$ cat src/rtl/alu_branch_unit_pkg.sv
// alu_branch_unit_pkg: shared types and encodings for the execute-stage ALU/branch unit
package alu_branch_unit_pkg;
  localparam int XLEN = 32;
  typedef logic [XLEN-1:0] data_t;
  typedef enum logic [3:0] {
    ALU_AND    = 4'b0000,
    ALU_OR     = 4'b0001,
    ALU_ADD    = 4'b0010,
    ALU_XOR    = 4'b0011,
    ALU_SLL    = 4'b0100,
    ALU_SRL    = 4'b0101,
    ALU_SUB    = 4'b0110,
    ALU_SRA    = 4'b0111,
    ALU_SLT    = 4'b1000,
    ALU_SLTU   = 4'b1001,
    ALU_PASS_B = 4'b1010
  } alu_op_e;
  typedef enum logic [2:0] {
    AOP_MEM    = 3'b000,
    AOP_BRANCH = 3'b001,
    AOP_RTYPE  = 3'b010,
    AOP_ITYPE  = 3'b011,
    AOP_LUI    = 3'b100,
    AOP_AUIPC  = 3'b101,
    AOP_JALR   = 3'b110,
    AOP_RSVD   = 3'b111
  } aluop_e;
  localparam logic [2:0] F3_BEQ  = 3'b000;
  localparam logic [2:0] F3_BNE  = 3'b001;
  localparam logic [2:0] F3_BLT  = 3'b100;
  localparam logic [2:0] F3_BGE  = 3'b101;
  localparam logic [2:0] F3_BLTU = 3'b110;
  localparam logic [2:0] F3_BGEU = 3'b111;
endpackage

$ cat src/rtl/alu_branch_unit_if.sv
// alu_branch_unit_if: control/operand inputs and result/branch outputs of the execute stage
interface alu_branch_unit_if;
  import alu_branch_unit_pkg::*;
  logic [2:0] i_ALUOp;
  logic [2:0] i_Funct3;
  logic [6:0] i_Funct7;
  data_t      i_Op1;
  data_t      i_Op2;
  logic       i_Branch;
  logic       i_Jump;
  data_t      o_Result;
  logic       o_Zero;
  logic [3:0] o_ALUControlLines;
  logic       o_B_J_result;
  logic [31:0] o_TakenCount;
  modport master (
    output i_ALUOp, i_Funct3, i_Funct7, i_Op1, i_Op2, i_Branch, i_Jump,
    input  o_Result, o_Zero, o_ALUControlLines, o_B_J_result, o_TakenCount
  );
  modport slave (
    input  i_ALUOp, i_Funct3, i_Funct7, i_Op1, i_Op2, i_Branch, i_Jump,
    output o_Result, o_Zero, o_ALUControlLines, o_B_J_result, o_TakenCount
  );
endinterface

$ cat src/rtl/alu_branch_unit_alu_core.sv
// alu_core: combinational 32-bit ALU operations and zero flag
module alu_core
  import alu_branch_unit_pkg::*;
(
  input  alu_op_e op,
  input  data_t   a,
  input  data_t   b,
  output data_t   result,
  output logic    zero
);
  logic [4:0] shamt;
  assign shamt = b[4:0];
  always_comb begin
    result = '0;
    case (op)
      ALU_AND:    result = a & b;
      ALU_OR:     result = a | b;
      ALU_ADD:    result = a + b;
      ALU_XOR:    result = a ^ b;
      ALU_SLL:    result = a << shamt;
      ALU_SRL:    result = a >> shamt;
      ALU_SUB:    result = a - b;
      ALU_SRA:    result = data_t'($signed(a) >>> shamt);
      ALU_SLT:    result = data_t'($signed(a) < $signed(b));
      ALU_SLTU:   result = data_t'(a < b);
      ALU_PASS_B: result = b;
      default:    result = '0;
    endcase
  end
  assign zero = (result == '0);
endmodule

$ cat src/rtl/alu_branch_unit.sv
// alu_branch_unit: ALU control decode, branch/jump resolve and taken counter
module alu_branch_unit
  import alu_branch_unit_pkg::*;
(
  input logic i_clk,
  input logic i_rstn,
  alu_branch_unit_if.slave bus
);
  alu_op_e    ctrl;
  logic [2:0] f3;
  logic       alt;
  logic       is_r;
  logic       sig;
  logic       cond;
  logic       taken;
  logic [31:0] taken_count;
  assign f3   = bus.i_Funct3;
  assign alt  = bus.i_Funct7[5];
  assign is_r = (aluop_e'(bus.i_ALUOp) == AOP_RTYPE);
  always_comb begin
    ctrl = ALU_ADD;
    case (aluop_e'(bus.i_ALUOp))
      AOP_BRANCH: ctrl = f3[2] ? (f3[1] ? ALU_SLTU : ALU_SLT) : (f3[1] ? ALU_ADD : ALU_SUB);
      AOP_RTYPE, AOP_ITYPE:
        case (f3)
          3'b000:  ctrl = (is_r && alt) ? ALU_SUB : ALU_ADD;
          3'b001:  ctrl = ALU_SLL;
          3'b010:  ctrl = ALU_SLT;
          3'b011:  ctrl = ALU_SLTU;
          3'b100:  ctrl = ALU_XOR;
          3'b101:  ctrl = alt ? ALU_SRA : ALU_SRL;
          3'b110:  ctrl = ALU_OR;
          default: ctrl = ALU_AND;
        endcase
      AOP_LUI: ctrl = ALU_PASS_B;
      default: ctrl = ALU_ADD;
    endcase
  end
  alu_core u_alu (
    .op    (ctrl),
    .a     (bus.i_Op1),
    .b     (bus.i_Op2),
    .result(bus.o_Result),
    .zero  (bus.o_Zero)
  );
  // f3[0] inverts the sense in both the zero-based and the compare-based branch pairs
  assign sig   = bus.o_Result[0];
  assign cond  = f3[2] ? (sig ^ f3[0]) : (f3[1] ? 1'b0 : (bus.o_Zero ^ f3[0]));
  assign taken = bus.i_Jump | (bus.i_Branch & cond);
  always_ff @(posedge i_clk or negedge i_rstn)
    if (!i_rstn) taken_count <= '0;
    else if (taken) taken_count <= taken_count + 32'd1;
  assign bus.o_ALUControlLines = ctrl;
  assign bus.o_B_J_result      = taken;
  assign bus.o_TakenCount      = taken_count;
endmodule

$ cat src/flat_wrapper.sv
// flat-port wrapper written by rule: the top's interface ports become plain ports
module alu_branch_unit_flat import alu_branch_unit_pkg::*;
  (i_clk, i_rstn, bus_i_ALUOp, bus_i_Funct3, bus_i_Funct7, bus_i_Op1, bus_i_Op2, bus_i_Branch, bus_i_Jump, bus_o_Result, bus_o_Zero, bus_o_ALUControlLines, bus_o_B_J_result, bus_o_TakenCount);
  alu_branch_unit_if bus_i ();
  input logic i_clk;
  input logic i_rstn;
  input wire logic [$bits(bus_i.i_ALUOp)-1:0] bus_i_ALUOp;
  input wire logic [$bits(bus_i.i_Funct3)-1:0] bus_i_Funct3;
  input wire logic [$bits(bus_i.i_Funct7)-1:0] bus_i_Funct7;
  input wire logic [$bits(bus_i.i_Op1)-1:0] bus_i_Op1;
  input wire logic [$bits(bus_i.i_Op2)-1:0] bus_i_Op2;
  input wire logic [$bits(bus_i.i_Branch)-1:0] bus_i_Branch;
  input wire logic [$bits(bus_i.i_Jump)-1:0] bus_i_Jump;
  output wire logic [$bits(bus_i.o_Result)-1:0] bus_o_Result;
  output wire logic [$bits(bus_i.o_Zero)-1:0] bus_o_Zero;
  output wire logic [$bits(bus_i.o_ALUControlLines)-1:0] bus_o_ALUControlLines;
  output wire logic [$bits(bus_i.o_B_J_result)-1:0] bus_o_B_J_result;
  output wire logic [$bits(bus_i.o_TakenCount)-1:0] bus_o_TakenCount;
  assign bus_i.i_ALUOp = bus_i_ALUOp;
  assign bus_i.i_Funct3 = bus_i_Funct3;
  assign bus_i.i_Funct7 = bus_i_Funct7;
  assign bus_i.i_Op1 = bus_i_Op1;
  assign bus_i.i_Op2 = bus_i_Op2;
  assign bus_i.i_Branch = bus_i_Branch;
  assign bus_i.i_Jump = bus_i_Jump;
  assign bus_o_Result = bus_i.o_Result;
  assign bus_o_Zero = bus_i.o_Zero;
  assign bus_o_ALUControlLines = bus_i.o_ALUControlLines;
  assign bus_o_B_J_result = bus_i.o_B_J_result;
  assign bus_o_TakenCount = bus_i.o_TakenCount;
  alu_branch_unit u_core (.i_clk(i_clk), .i_rstn(i_rstn), .bus(bus_i));
endmodule
$ cat config.mk
export PLATFORM = ihp-sg13g2
export DESIGN_NAME = alu_branch_unit_flat
export DESIGN_NICKNAME = d
export VERILOG_FILES = /design/src/rtl/alu_branch_unit_pkg.sv /design/src/rtl/alu_branch_unit_if.sv /design/src/rtl/alu_branch_unit_alu_core.sv /design/src/rtl/alu_branch_unit.sv /design/src/flat_wrapper.sv
export SDC_FILE = /design/constraint.sdc
export NUM_CORES = 1
export LEC_CHECK = 0
export ABC_CLOCK_PERIOD_IN_PS = 4800
export BUFFER_PORTS_ARGS = -buffer_cell sg13g2_buf_2
export CAP_MARGIN = 10
export CORE_MARGIN = 25
export CORE_UTILIZATION = 33
export CTS_CLUSTER_DIAMETER = 200
export DETAILED_ROUTE_END_ITERATION = 16
export SLEW_MARGIN = 20
export SYNTH_ARGS = -nofsm -noshare
export SYNTH_HDL_FRONTEND = slang
export SYNTH_HIERARCHICAL = 1
export SYNTH_SLANG_ARGS = --single-unit
$ cat constraint.sdc
create_clock -name i_clk -period 4.8 [get_ports i_clk]
set_input_delay 0.24 -clock i_clk [delete_from_list [all_inputs] [get_ports i_clk]]
set_output_delay 0.24 -clock i_clk [all_outputs]
set_load 0.03 [all_outputs]
==> results.cfg, run 1 <==
[outcome]
outcome = finished, final reports clean

[cts]
cts_root_buf = buf_8
cts.clk_slew.worst_paths_ps = 20
clock_latency_ps = 170
numCtsBuffers = 9
cts_tree = done
htreeDepth = 3
cts_sinks = 32
clock_path_buffers = 2

[synth]
ys_ff_latch = 32
postSynthCellCount = 1610
avgSynthCellArea_um2 = 12.00
synth_area_leaders = mux4_1 (12%), mux2_1 (10%), dfrbpq_1 (8.1%), o21ai_1 (7.3%), a21oi_1 (7.1%)
synthesis.area_um2 = 19310
seq_area_frac_synth_pct = 8.118
synth_top_area_cell = mux4_1
yosys_warnings = 5
synth.distinct_cells = 37
synth_top_area_share_pct = 12.04
syn_nets = 1691

[final_layout]
diodes = 0
fin_cells = 1835
drive_gt1_share_pct = 11.83
register_area_um2 = 1568
fin_nets = 1918
largest_reg_flops = 32
fin_area_um2 = 21140
num-fill-cells = 3887
area_delta_synth_final_pct = 9.452
multiInputGateArea_um2 = 15300

[sta]
finalMaxSlewViolations = 0
fmaxAchievable_ghz = 0.2209
tightest_slew_ps = 617.3
fin_crit_sh_pct = 94.32
relSlewSlack_pct = 75.38
setup_tns_ps = 0
fin_worst_skew_ps = 2.492
period_needed_ps = 4527
drv_fanout = 0
finalHoldViolCount = 0
whs_ps = 258.1
final-setup-viol-count = 0

[worst_setup_path]
criticalPathCategory = in -> reg
critPathLaunchType = input pin
critPathSlowestCell = or4_1
crit_required_ps = 4840
cp-end-kind = flop
critPathArrivalTime_ps = 4570
crit_top_cell = or4_1
critPathMaxFanout = 8
slowest_delay_ps = 240

[floorplanning]
num_io_pins = 151
row_count = 63
die_x_um = 291.9
num_tap_cells = 0
start_util_pct = 33.59
core_um2 = 57500
die_h_um = 291.9
die_area_um2 = 85210

[grt]
antenna_found_initial = 0
grt_usage_pct = 8.807
grt_overflow = 0
grt_max_degree = 9
grt_pass1_wl_um = 88030
first_global_vias = 12340

[power_and_ir_drop]
internal_power_w = 0.0009681
power.switching_w = 0.0006970
power.share.sequential_pct = 26.1
comb_power_share_pct = 61.4
leakagePower_nw = 2347
ir_worst_vdd_v = 0.001753
swShare_pct = 41.80
power_frac_clock_pct = 12.5
cellPowerDensity_nw_per_um2 = 78.88

[drt]
wl_per_cell_um = 32.28
drt-total-wl_um = 59230
wl_metal3_um = 28010
drt-initial-drc-count = 1088
antenna_left = 0
wl_metal2_um = 27430
wl_metal4_um = 3726
viasPerCell = 6.961
first_pass_iters = 5
drt_drc_violations_left = 0
vias = 12770

[run]
maxCapViolations = 0

[placement]
portBuffers = 144
gp_congestion = 0.5911
dp_hpwl_um = 50250
placedCellCount = 1823
place_area_um2 = 20890

[min_path]
holdCritPathClass = in -> async
[layout by cell type (no fill, tap or decap), types with 60 or more instances in the layout]
cell and instances:
a21oi_1 152, buf_1 255, buf_2 174, inv_1 60, mux2_1 108, mux4_1 61
nand2_1 149, nand3_1 62, nor2_1 112, o21ai_1 156
[cells in the mapped netlist]
| master | instances |
|---|---|
| and2_2 | 1 |
| a21oi_1 | 152 |
| nand2b_1 | 34 |
| or2_1 | 25 |
| buf_1 | 133 |
| dfrbpq_1 | 32 |
| and2_1 | 43 |
| o21ai_1 | 156 |
| nand3b_1 | 17 |
| xnor2_1 | 54 |
| nand3_1 | 62 |
| buf_8 | 8 |
| buf_4 | 24 |
| nand4_1 | 35 |
| buf_2 | 60 |
| nor4_1 | 9 |
| buf_16 | 2 |
| or3_1 | 7 |
| xor2_1 | 42 |
| nor4_2 | 2 |
| nor2b_1 | 47 |
| nor2_1 | 113 |
| a22oi_1 | 27 |
| and4_1 | 6 |
| mux2_1 | 108 |
| inv_1 | 60 |
| a21o_2 | 3 |
| nor2_2 | 2 |
| nor3_2 | 6 |
| a21oi_2 | 4 |
| a21o_1 | 18 |
| a221oi_1 | 50 |
| or4_1 | 6 |
| nand2_1 | 149 |
| nor3_1 | 41 |
| mux4_1 | 61 |
| and3_1 | 11 |
[layer usage]
layer	global-route usage [%]	part of all wire, %	vias up
Metal5	0	0.11	-
Metal2	20.48	46	6007
Metal3	14.89	47	528
Metal1	-	-	6221
Metal4	0.4343	6.3	18
[critical path, delay by kind of cell]
family / cells / cell delay [ps]
XOR/XNOR: 2 / 280
multiplexers: 1 / 150
buffers and inverters: 7 / 750
AO/OA/AOI/OAI: 5 / 470
AND/OR/NAND/NOR: 17 / 2660
[final timing paths]
check / startpoint / endpoint / slack [ps] / cells past startpoint
worst max register to register: u_core/bus.o_TakenCount[13]$_DFFE_PN0P_ / u_core/bus.o_TakenCount[24]$_DFFE_PN0P_ / 3200 / 6
worst min register to register: u_core/bus.o_TakenCount[31]$_DFFE_PN0P_ / u_core/bus.o_TakenCount[31]$_DFFE_PN0P_ / 270 / 1
min in group i_clk: u_core/bus.o_TakenCount[31]$_DFFE_PN0P_ / u_core/bus.o_TakenCount[31]$_DFFE_PN0P_ / 270 / 1
worst min-delay path: i_rstn / u_core/bus.o_TakenCount[31]$_DFFE_PN0P_ / 260 / 1
worst max-delay path: bus_i_Funct3[2] / u_core/bus.o_TakenCount[13]$_DFFE_PN0P_ / 270 / 32
max in group asynchronous: i_rstn / u_core/bus.o_TakenCount[9]$_DFFE_PN0P_ / 4030 / 3
[power groups by stage]
stage | Combinational [W] | Clock, W | Sequential [W]
2_1_floorplan | 0.000670 | 0 | 0.000465
3_3_place_gp | 0.000999 | 0 | 0.000436
3_5_place_dp | 0.00101 | 0 | 0.000438
4_1_cts | 0.00101 | 0.000211 | 0.000436
5_1_grt | 0.00111 | 0.000220 | 0.000440
6_report | 0.00102 | 0.000209 | 0.000435
[repair_timing]
action | 4_1_cts | 5_1_grt
setup buffers | 0 | 3
endpoints found under the setup margin | 0 | 25
hold buffers | 0 | 0
gates resized for setup | 0 | 3
[cells by family (layout without fill, tap and decap cells)]
| family | count (synthesis) | in the layout | share of synthesized area [%] |
|---|---|---|---|
| buf+inv | 287 | 512 | 12.76 |
| simple gates | 616 | 616 | 28.27 |
| flops | 32 | 32 | 8.118 |
| mux | 169 | 169 | 22.18 |
| xor+xnor | 96 | 96 | 7.216 |
| compound gates | 410 | 410 | 21.45 |
[through the flow]
stage / setup WS [ps] / utilization [%] / power (W)
finish: 272.7 / 36.76 / 0.001667
global route: -10.41 / 36.76 / 0.001765
global placement: 186.2 / 36.32 / 0.001435
floorplan: 569.5 / - / 0.001135
CTS: 275.3 / 36.69 / 0.001661
detailed placement: 142.1 / 36.32 / 0.001448
[cell type report]
class | instances | share of cell area (%)
Multi-Input combinational cell | 1291 | 72.36
Timing Repair Buffer | 443 | 17.67
Sequential cell | 32 | 7.416
Inverter | 60 | 1.545
Clock buffer | 9 | 1.004
Note: power is estimated with default switching activity, not from simulation.
==> run 2, diff against run 1 <==
--- a/config.mk
+++ b/config.mk
@@ -6,12 +6,13 @@
 export NUM_CORES = 1
 export LEC_CHECK = 0
 export ABC_CLOCK_PERIOD_IN_PS = 4800
-export BUFFER_PORTS_ARGS = -buffer_cell sg13g2_buf_2
+export BUFFER_PORTS_ARGS = -buffer_cell sg13g2_buf_4
 export CAP_MARGIN = 10
 export CORE_MARGIN = 25
-export CORE_UTILIZATION = 33
+export CORE_UTILIZATION = 50
 export CTS_CLUSTER_DIAMETER = 200
 export DETAILED_ROUTE_END_ITERATION = 16
+export PLACE_DENSITY = 0.69
 export SLEW_MARGIN = 20
 export SYNTH_ARGS = -nofsm -noshare
 export SYNTH_HDL_FRONTEND = slang
==> run 2 against run 1 <==
  * Clock-buffer cell count unchanged
  * Clock skew hardly changed
  * Register-to-register slack gained 50 ps
  * Clock power about the same
  * Global-route usage up 3.0 points
  * Maximum frequency is 0.52% lower
  * Final area up 1.7%
  * Critical endpoint is now bus_o_B_J_result
  * Largest cell class unchanged
  * Largest power group unchanged
  * Highest routed layer unchanged
==> results.cfg, run 2 (synthesized netlist as in run 1, its figures left out) <==
[floorplanning]
die_x_um = 246.5
row_count = 51
core_um2 = 37750
num_io_pins = 151
die_h_um = 246.5
num_tap_cells = 0
die_area_um2 = 60780
start_util_pct = 51.15

[grt]
grt_pass1_wl_um = 85770
grt_max_degree = 9
grt_usage_pct = 11.80
antenna_found_initial = 0
grt_overflow = 0
first_global_vias = 12170

[run]
maxCapViolations = 0

[final_layout]
layout_common_cells = buf_1 (224), o21ai_1 (156), a21oi_1 (152)
fin_nets = 1875
num-fill-cells = 2290
fin_cells = 1792
area_delta_synth_final_pct = 11.31
final_util_pct = 56.94
layout_commonest_cell = buf_1
drive_gt1_share_pct = 11.50
largest_reg_flops = 32
diodes = 0

[cts]
cts.clk_slew.worst_paths_ps = 20
cts_hold_buf = 0
clock_latency_ps = 170
htreeDepth = 3
numCtsBuffers = 9
cts_tree = done
cts_sinks = 32
cts_root_buf = buf_8
clock_path_buffers = 2

[worst_setup_path]
cp-startpoint = bus_i_Funct3[0]
crit_required_ps = 4560
cp-end-kind = output port
critPathMaxFanout = 5
critPathArrivalTime_ps = 4310
rrSetupSlack_ps = 3250
reg2regPathDepth = 6
criticalPathCategory = in -> out
critPathSlowestCell = and4_1
rr_endpoint = u_core/bus.o_TakenCount[31]$_DFFE_PN0P_
crit_top_cell = or4_1
slowest_delay_ps = 230
critPathLaunchType = input pin
r2r-start = u_core/bus.o_TakenCount[3]$_DFFE_PN0P_

[sta]
fin_crit_sh_pct = 94.82
relSlewSlack_pct = 79.60
finalMaxSlewViolations = 0
tightest_slew_ps = 511.4
finalHoldViolCount = 0
fin_worst_skew_ps = 2.228
drv_fanout = 0
final-setup-viol-count = 0
fmaxAchievable_ghz = 0.2197
whs_ps = 280.6
timing.final.ws_setup_ps = 248.9
rsz0062_at_grt = no
setup_tns_ps = 0
period_needed_ps = 4551

[drt]
viasPerCell = 7.110
antenna_left = 0
drt_drc_violations_left = 0
drt-initial-drc-count = 1124
drt-total-wl_um = 56170
first_pass_iters = 5
vias = 12740
wl_per_cell_um = 31.34

[placement]
placedCellCount = 1777
place_ws_ps = 143.4
portBuffers = 144
gp_congestion = 0.6377
dp_hpwl_um = 47240

[min_path]
holdCritPathClass = in -> async

[power_and_ir_drop]
leakagePower_nw = 1111
ir_worst_vdd_v = 0.003607
cellPowerDensity_nw_per_um2 = 78.52

[outcome]
outcome = finished, final reports clean
==> run 2: changes by cell type in the layout (fill, tap and decap cells not counted) <==
cell and change:
buf_2 -147, buf_4 +140, buf_1 -31, buf_8 -5
nor2_1 -1, nor2_2 +1
==> run 2: area by class of cell <==
type | instances | area [um2] | area share, %
clock buffer | 9 | 212.3 | 0.9875
multi-input combinational | 1291 | 15300 | 71.17
timing repair buffer | 400 | 4091 | 19.03
inverter | 60 | 326.6 | 1.519
sequential | 32 | 1568 | 7.292
==> run 2: worst max-delay path: cells and delay by family <==
family	cells	cell delay [ps]
AO/OA/AOI/OAI	6	660
XOR/XNOR	1	150
buffers and inverters	7	620
multiplexers	2	330
AND/OR/NAND/NOR	13	2310
==> run 2: how the worst max path moves through the flow <==
stage	to	slack [ps]	depth (start not counted)
after detailed placement	u_core/bus.o_TakenCount[14]$_DFFE_PN0P_	140	25
after global placement	u_core/bus.o_TakenCount[18]$_DFFE_PN0P_	170	25
final	bus_o_B_J_result	250	29
after global routing	bus_o_B_J_result	4	29
after floorplan	u_core/bus.o_TakenCount[13]$_DFFE_PN0P_	570	30
after CTS	bus_o_B_J_result	210	25
==> run 2: stage by stage <==
| stage | area (um2) | total power (W) |
|---|---|---|
| CTS | 21430 | 0.001674 |
| finish | 21500 | 0.001688 |
| global route | 21500 | 0.001779 |
| detailed placement | 21220 | 0.001461 |
| global placement | 21220 | 0.001447 |
| floorplan | 19310 | 0.001135 |
==> run 2: timing repair <==
action                     in CTS  in global routing
setup endpoints to repair       0                 17
setup buffers                   0                  6
gates resized for setup         0                  3
==> run 2: power breakdown <==
group | switching (W) | internal, W
Combinational | 0.000588 | 0.000454
Clock | 0.0000692 | 0.000137
Sequential | 0.0000301 | 0.000408
Total | 0.000688 | 0.000999
==> run 2: metal layers <==
layer | global-route usage (%) | vias to the layer above | routed length (um)
Metal5 | 0.03388 | - | 265
Metal4 | 0.3317 | 27 | 3453
Metal3 | 19.97 | 612 | 26440
Metal2 | 27.62 | 5950 | 26010
Metal1 | - | 6153 | -
==> run 3, diff against run 2 <==
--- a/config.mk
+++ b/config.mk
@@ -5,6 +5,7 @@
 export SDC_FILE = /design/constraint.sdc
 export NUM_CORES = 1
 export LEC_CHECK = 0
+export ABC_AREA = 1
 export ABC_CLOCK_PERIOD_IN_PS = 4800
 export BUFFER_PORTS_ARGS = -buffer_cell sg13g2_buf_4
 export CAP_MARGIN = 10
@@ -12,9 +13,11 @@
 export CORE_UTILIZATION = 50
 export CTS_CLUSTER_DIAMETER = 200
 export DETAILED_ROUTE_END_ITERATION = 16
-export PLACE_DENSITY = 0.69
+export HOLD_SLACK_MARGIN = 0.12
+export PLACE_DENSITY = 0.7
 export SLEW_MARGIN = 20
 export SYNTH_ARGS = -nofsm -noshare
 export SYNTH_HDL_FRONTEND = slang
 export SYNTH_HIERARCHICAL = 1
 export SYNTH_SLANG_ARGS = --single-unit
+export TNS_END_PERCENT = 20
==> run 3 against run 2 <==
  * The run now ends with negative setup slack unresolved
  * Area after synthesis decreased by 17%
  * Clock power hardly changed
  * Sequential power rose by 1%
  * Die area shrank 14%
  * Global-route usage is 0.94 points higher
  * Final area decreased by 7.5%
  * Cell count grew 13%
  * Sequential cell count is the same
  * Worst setup slack worse by 280 ps
  * Power shrank 7.6%
  * Largest power group unchanged
==> results.cfg, run 3 <==
[drt]
viasPerCell = 6.239
drt-total-wl_um = 51660
drt-initial-drc-count = 1047
antenna_left = 0
vias = 12670
drt_drc_violations_left = 0
wl_per_cell_um = 25.45
wl_metal2_um = 23740
wl_metal3_um = 23050
wl_metal4_um = 4711
first_pass_iters = 5

[power_and_ir_drop]
cellPowerDensity_nw_per_um2 = 78.36
power.switching_w = 0.0006455
comb_power_share_pct = 58.0
swShare_pct = 41.40
ir_worst_vdd_v = 0.001349
power.share.sequential_pct = 28.5
power_frac_clock_pct = 13.5
internal_power_w = 0.0009127
leakagePower_nw = 773.9

[sta]
rsz0062_at_grt = yes
relSlewSlack_pct = 84.64
drv_fanout = 0
timing.final.ws_setup_ps = -26.86
setup_tns_ps = -26.86
tightest_slew_ps = 385.1
final-setup-viol-count = 1
finalMaxSlewViolations = 0
period_needed_ps = 4827
fin_worst_skew_ps = 2.558
fin_crit_sh_pct = 100.6
finalHoldViolCount = 0
fmaxAchievable_ghz = 0.2072

[floorplanning]
num_tap_cells = 0
die_x_um = 228.5
num_io_pins = 151
core_um2 = 30960
row_count = 46
die_h_um = 228.5
die_area_um2 = 52220
start_util_pct = 51.46

[placement]
dp_hpwl_um = 44820
gp_congestion = 0.6068
place_ws_ps = -437.3
place_area_um2 = 19350
placedCellCount = 2008
portBuffers = 144

[final_layout]
fin_cells = 2030
fin_area_um2 = 19890
fin_nets = 2113
largest_reg_flops = 32
layout_common_cells = nand2_1 (331), buf_1 (233), inv_1 (217)
drive_gt1_share_pct = 15.32
area_delta_synth_final_pct = 24.83
layout_commonest_cell = nand2_1
diodes = 0

[grt]
antenna_found_initial = 0
grt_usage_pct = 12.73
grt_overflow = 0
grt_max_degree = 9
grt_pass1_wl_um = 77940
first_global_vias = 11950

[worst_setup_path]
critPathArrivalTime_ps = 4870
critPathLaunchType = input pin
path_buf_inv = 5
worst-path-stages = 53
criticalPathCategory = in -> reg
cp-startpoint = bus_i_Op2[1]
critPathMaxFanout = 8
critPathSlowestCell = mux2_1
crit_required_ps = 4840
reg2regPathDepth = 14
cp_top_family = simple AND/OR/NAND/NOR gates
cp-end-kind = flop
r2r-start = u_core/bus.o_TakenCount[5]$_DFFE_PN0P_
slowest_delay_ps = 190
crit_top_cell = nor2_2

[synth]
synth_mux_area_share_pct = 3.416
yosys_warnings = 5
synth.distinct_cells = 34
postSynthCellCount = 1706
synth_area_leaders = nand2_1 (16%), a21oi_1 (10%), dfrbpq_1 (9.8%), nor2_1 (8.6%), o21ai_1 (8.4%)
ys.flop_type = dfrbpq_1
yosysMostFrequentCell = nand2_1
synth_top_area_share_pct = 15.76
synth_comb_area_leader = simple AND/OR/NAND/NOR gates
synthesis.area_um2 = 15940
synth_top_area_cell = nand2_1
syn_nets = 1787
synth_compound_area_share_pct = 24.68
synth_common_cells = nand2_1 (346), inv_1 (227), nor2_1 (189)
seq_area_frac_synth_pct = 9.838
avgSynthCellArea_um2 = 9.341
synth_simple_gate_area_share_pct = 44.77
synth_xor_area_share_pct = 4.008
ys_ff_latch = 32

[run]
maxCapViolations = 0

[outcome]
violations = negative setup slack
outcome = finished with violations

[min_path]
holdCritPathClass = in -> async

[cts]
cts.clk_slew.worst_paths_ps = 20
htreeDepth = 3
cts_tree = done
cts_hold_buf = 0
clock_path_buffers = 2
numCtsBuffers = 9
clock_latency_ps = 160
cts_root_buf = buf_8
cts_sinks = 32
==> run 3: power groups by stage <==
| stage | Clock, W | Sequential, W | Combinational [W] |
|---|---|---|---|
| 4_1_cts | 0.000212 | 0.000445 | 0.000885 |
| 3_5_place_dp | 0 | 0.000447 | 0.000874 |
| 2_1_floorplan | 0 | 0.000475 | 0.000496 |
| 5_1_grt | 0.000221 | 0.000448 | 0.000982 |
| 6_report | 0.000210 | 0.000445 | 0.000904 |
| 3_3_place_gp | 0 | 0.000446 | 0.000862 |
==> run 3: timing repair <==
action	in CTS	in global routing
setup buffers	4	11
gates resized for setup	24	30
setup endpoints to repair	9	27
pin swaps	14	24
==> run 3: cell families after synthesis <==
| logic type | Yosys count |
|---|---|
| compound gates | 403 |
| mux | 30 |
| simple gates | 867 |
| flops | 32 |
| xor+xnor | 44 |
| buf+inv | 330 |
==> run 3: worst paths after layout <==
| kind | endpoint | slack, ps |
|---|---|---|
| max in group asynchronous | u_core/bus.o_TakenCount[23]$_DFFE_PN0P_ | 3990 |
| min in group i_clk | u_core/bus.o_TakenCount[30]$_DFFE_PN0P_ | 290 |
| setup / recovery | u_core/bus.o_TakenCount[22]$_DFFE_PN0P_ | -30 |
| hold reg to reg | u_core/bus.o_TakenCount[30]$_DFFE_PN0P_ | 290 |
| hold / removal | u_core/bus.o_TakenCount[10]$_DFFE_PN0P_ | 280 |
| setup reg to reg | u_core/bus.o_TakenCount[27]$_DFFE_PN0P_ | 3000 |
==> run 3: per-layer routing <==
layer / global-route usage, % / vias to the layer above / part of all wire (%)
Metal3: 20.72 / 681 / 45
Metal4: 0.9890 / 22 / 9.1
Metal5: 0 / - / 0.30
Metal2: 30.30 / 5684 / 46
Metal1: - / 6278 / -
==> run 3: metrics by stage <==
stage | utilization (%) | hold WS, ps | power, W
floorplan | - | 337.0 | 0.0009707
global placement | 62.43 | 271.7 | 0.001308
detailed placement | 62.50 | 276.4 | 0.001322
CTS | 63.55 | 273.3 | 0.001542
global route | 64.24 | 274.0 | 0.001651
finish | 64.24 | 277.5 | 0.001559
==> run 3: final cells by class <==
class / instances / area, um2
inverter: 231 / 1315
fill: 1916 / 11070
timing repair buffer: 414 / 4356
clock buffer: 9 / 212.3
sequential: 32 / 1568
multi-input combinational: 1344 / 12440
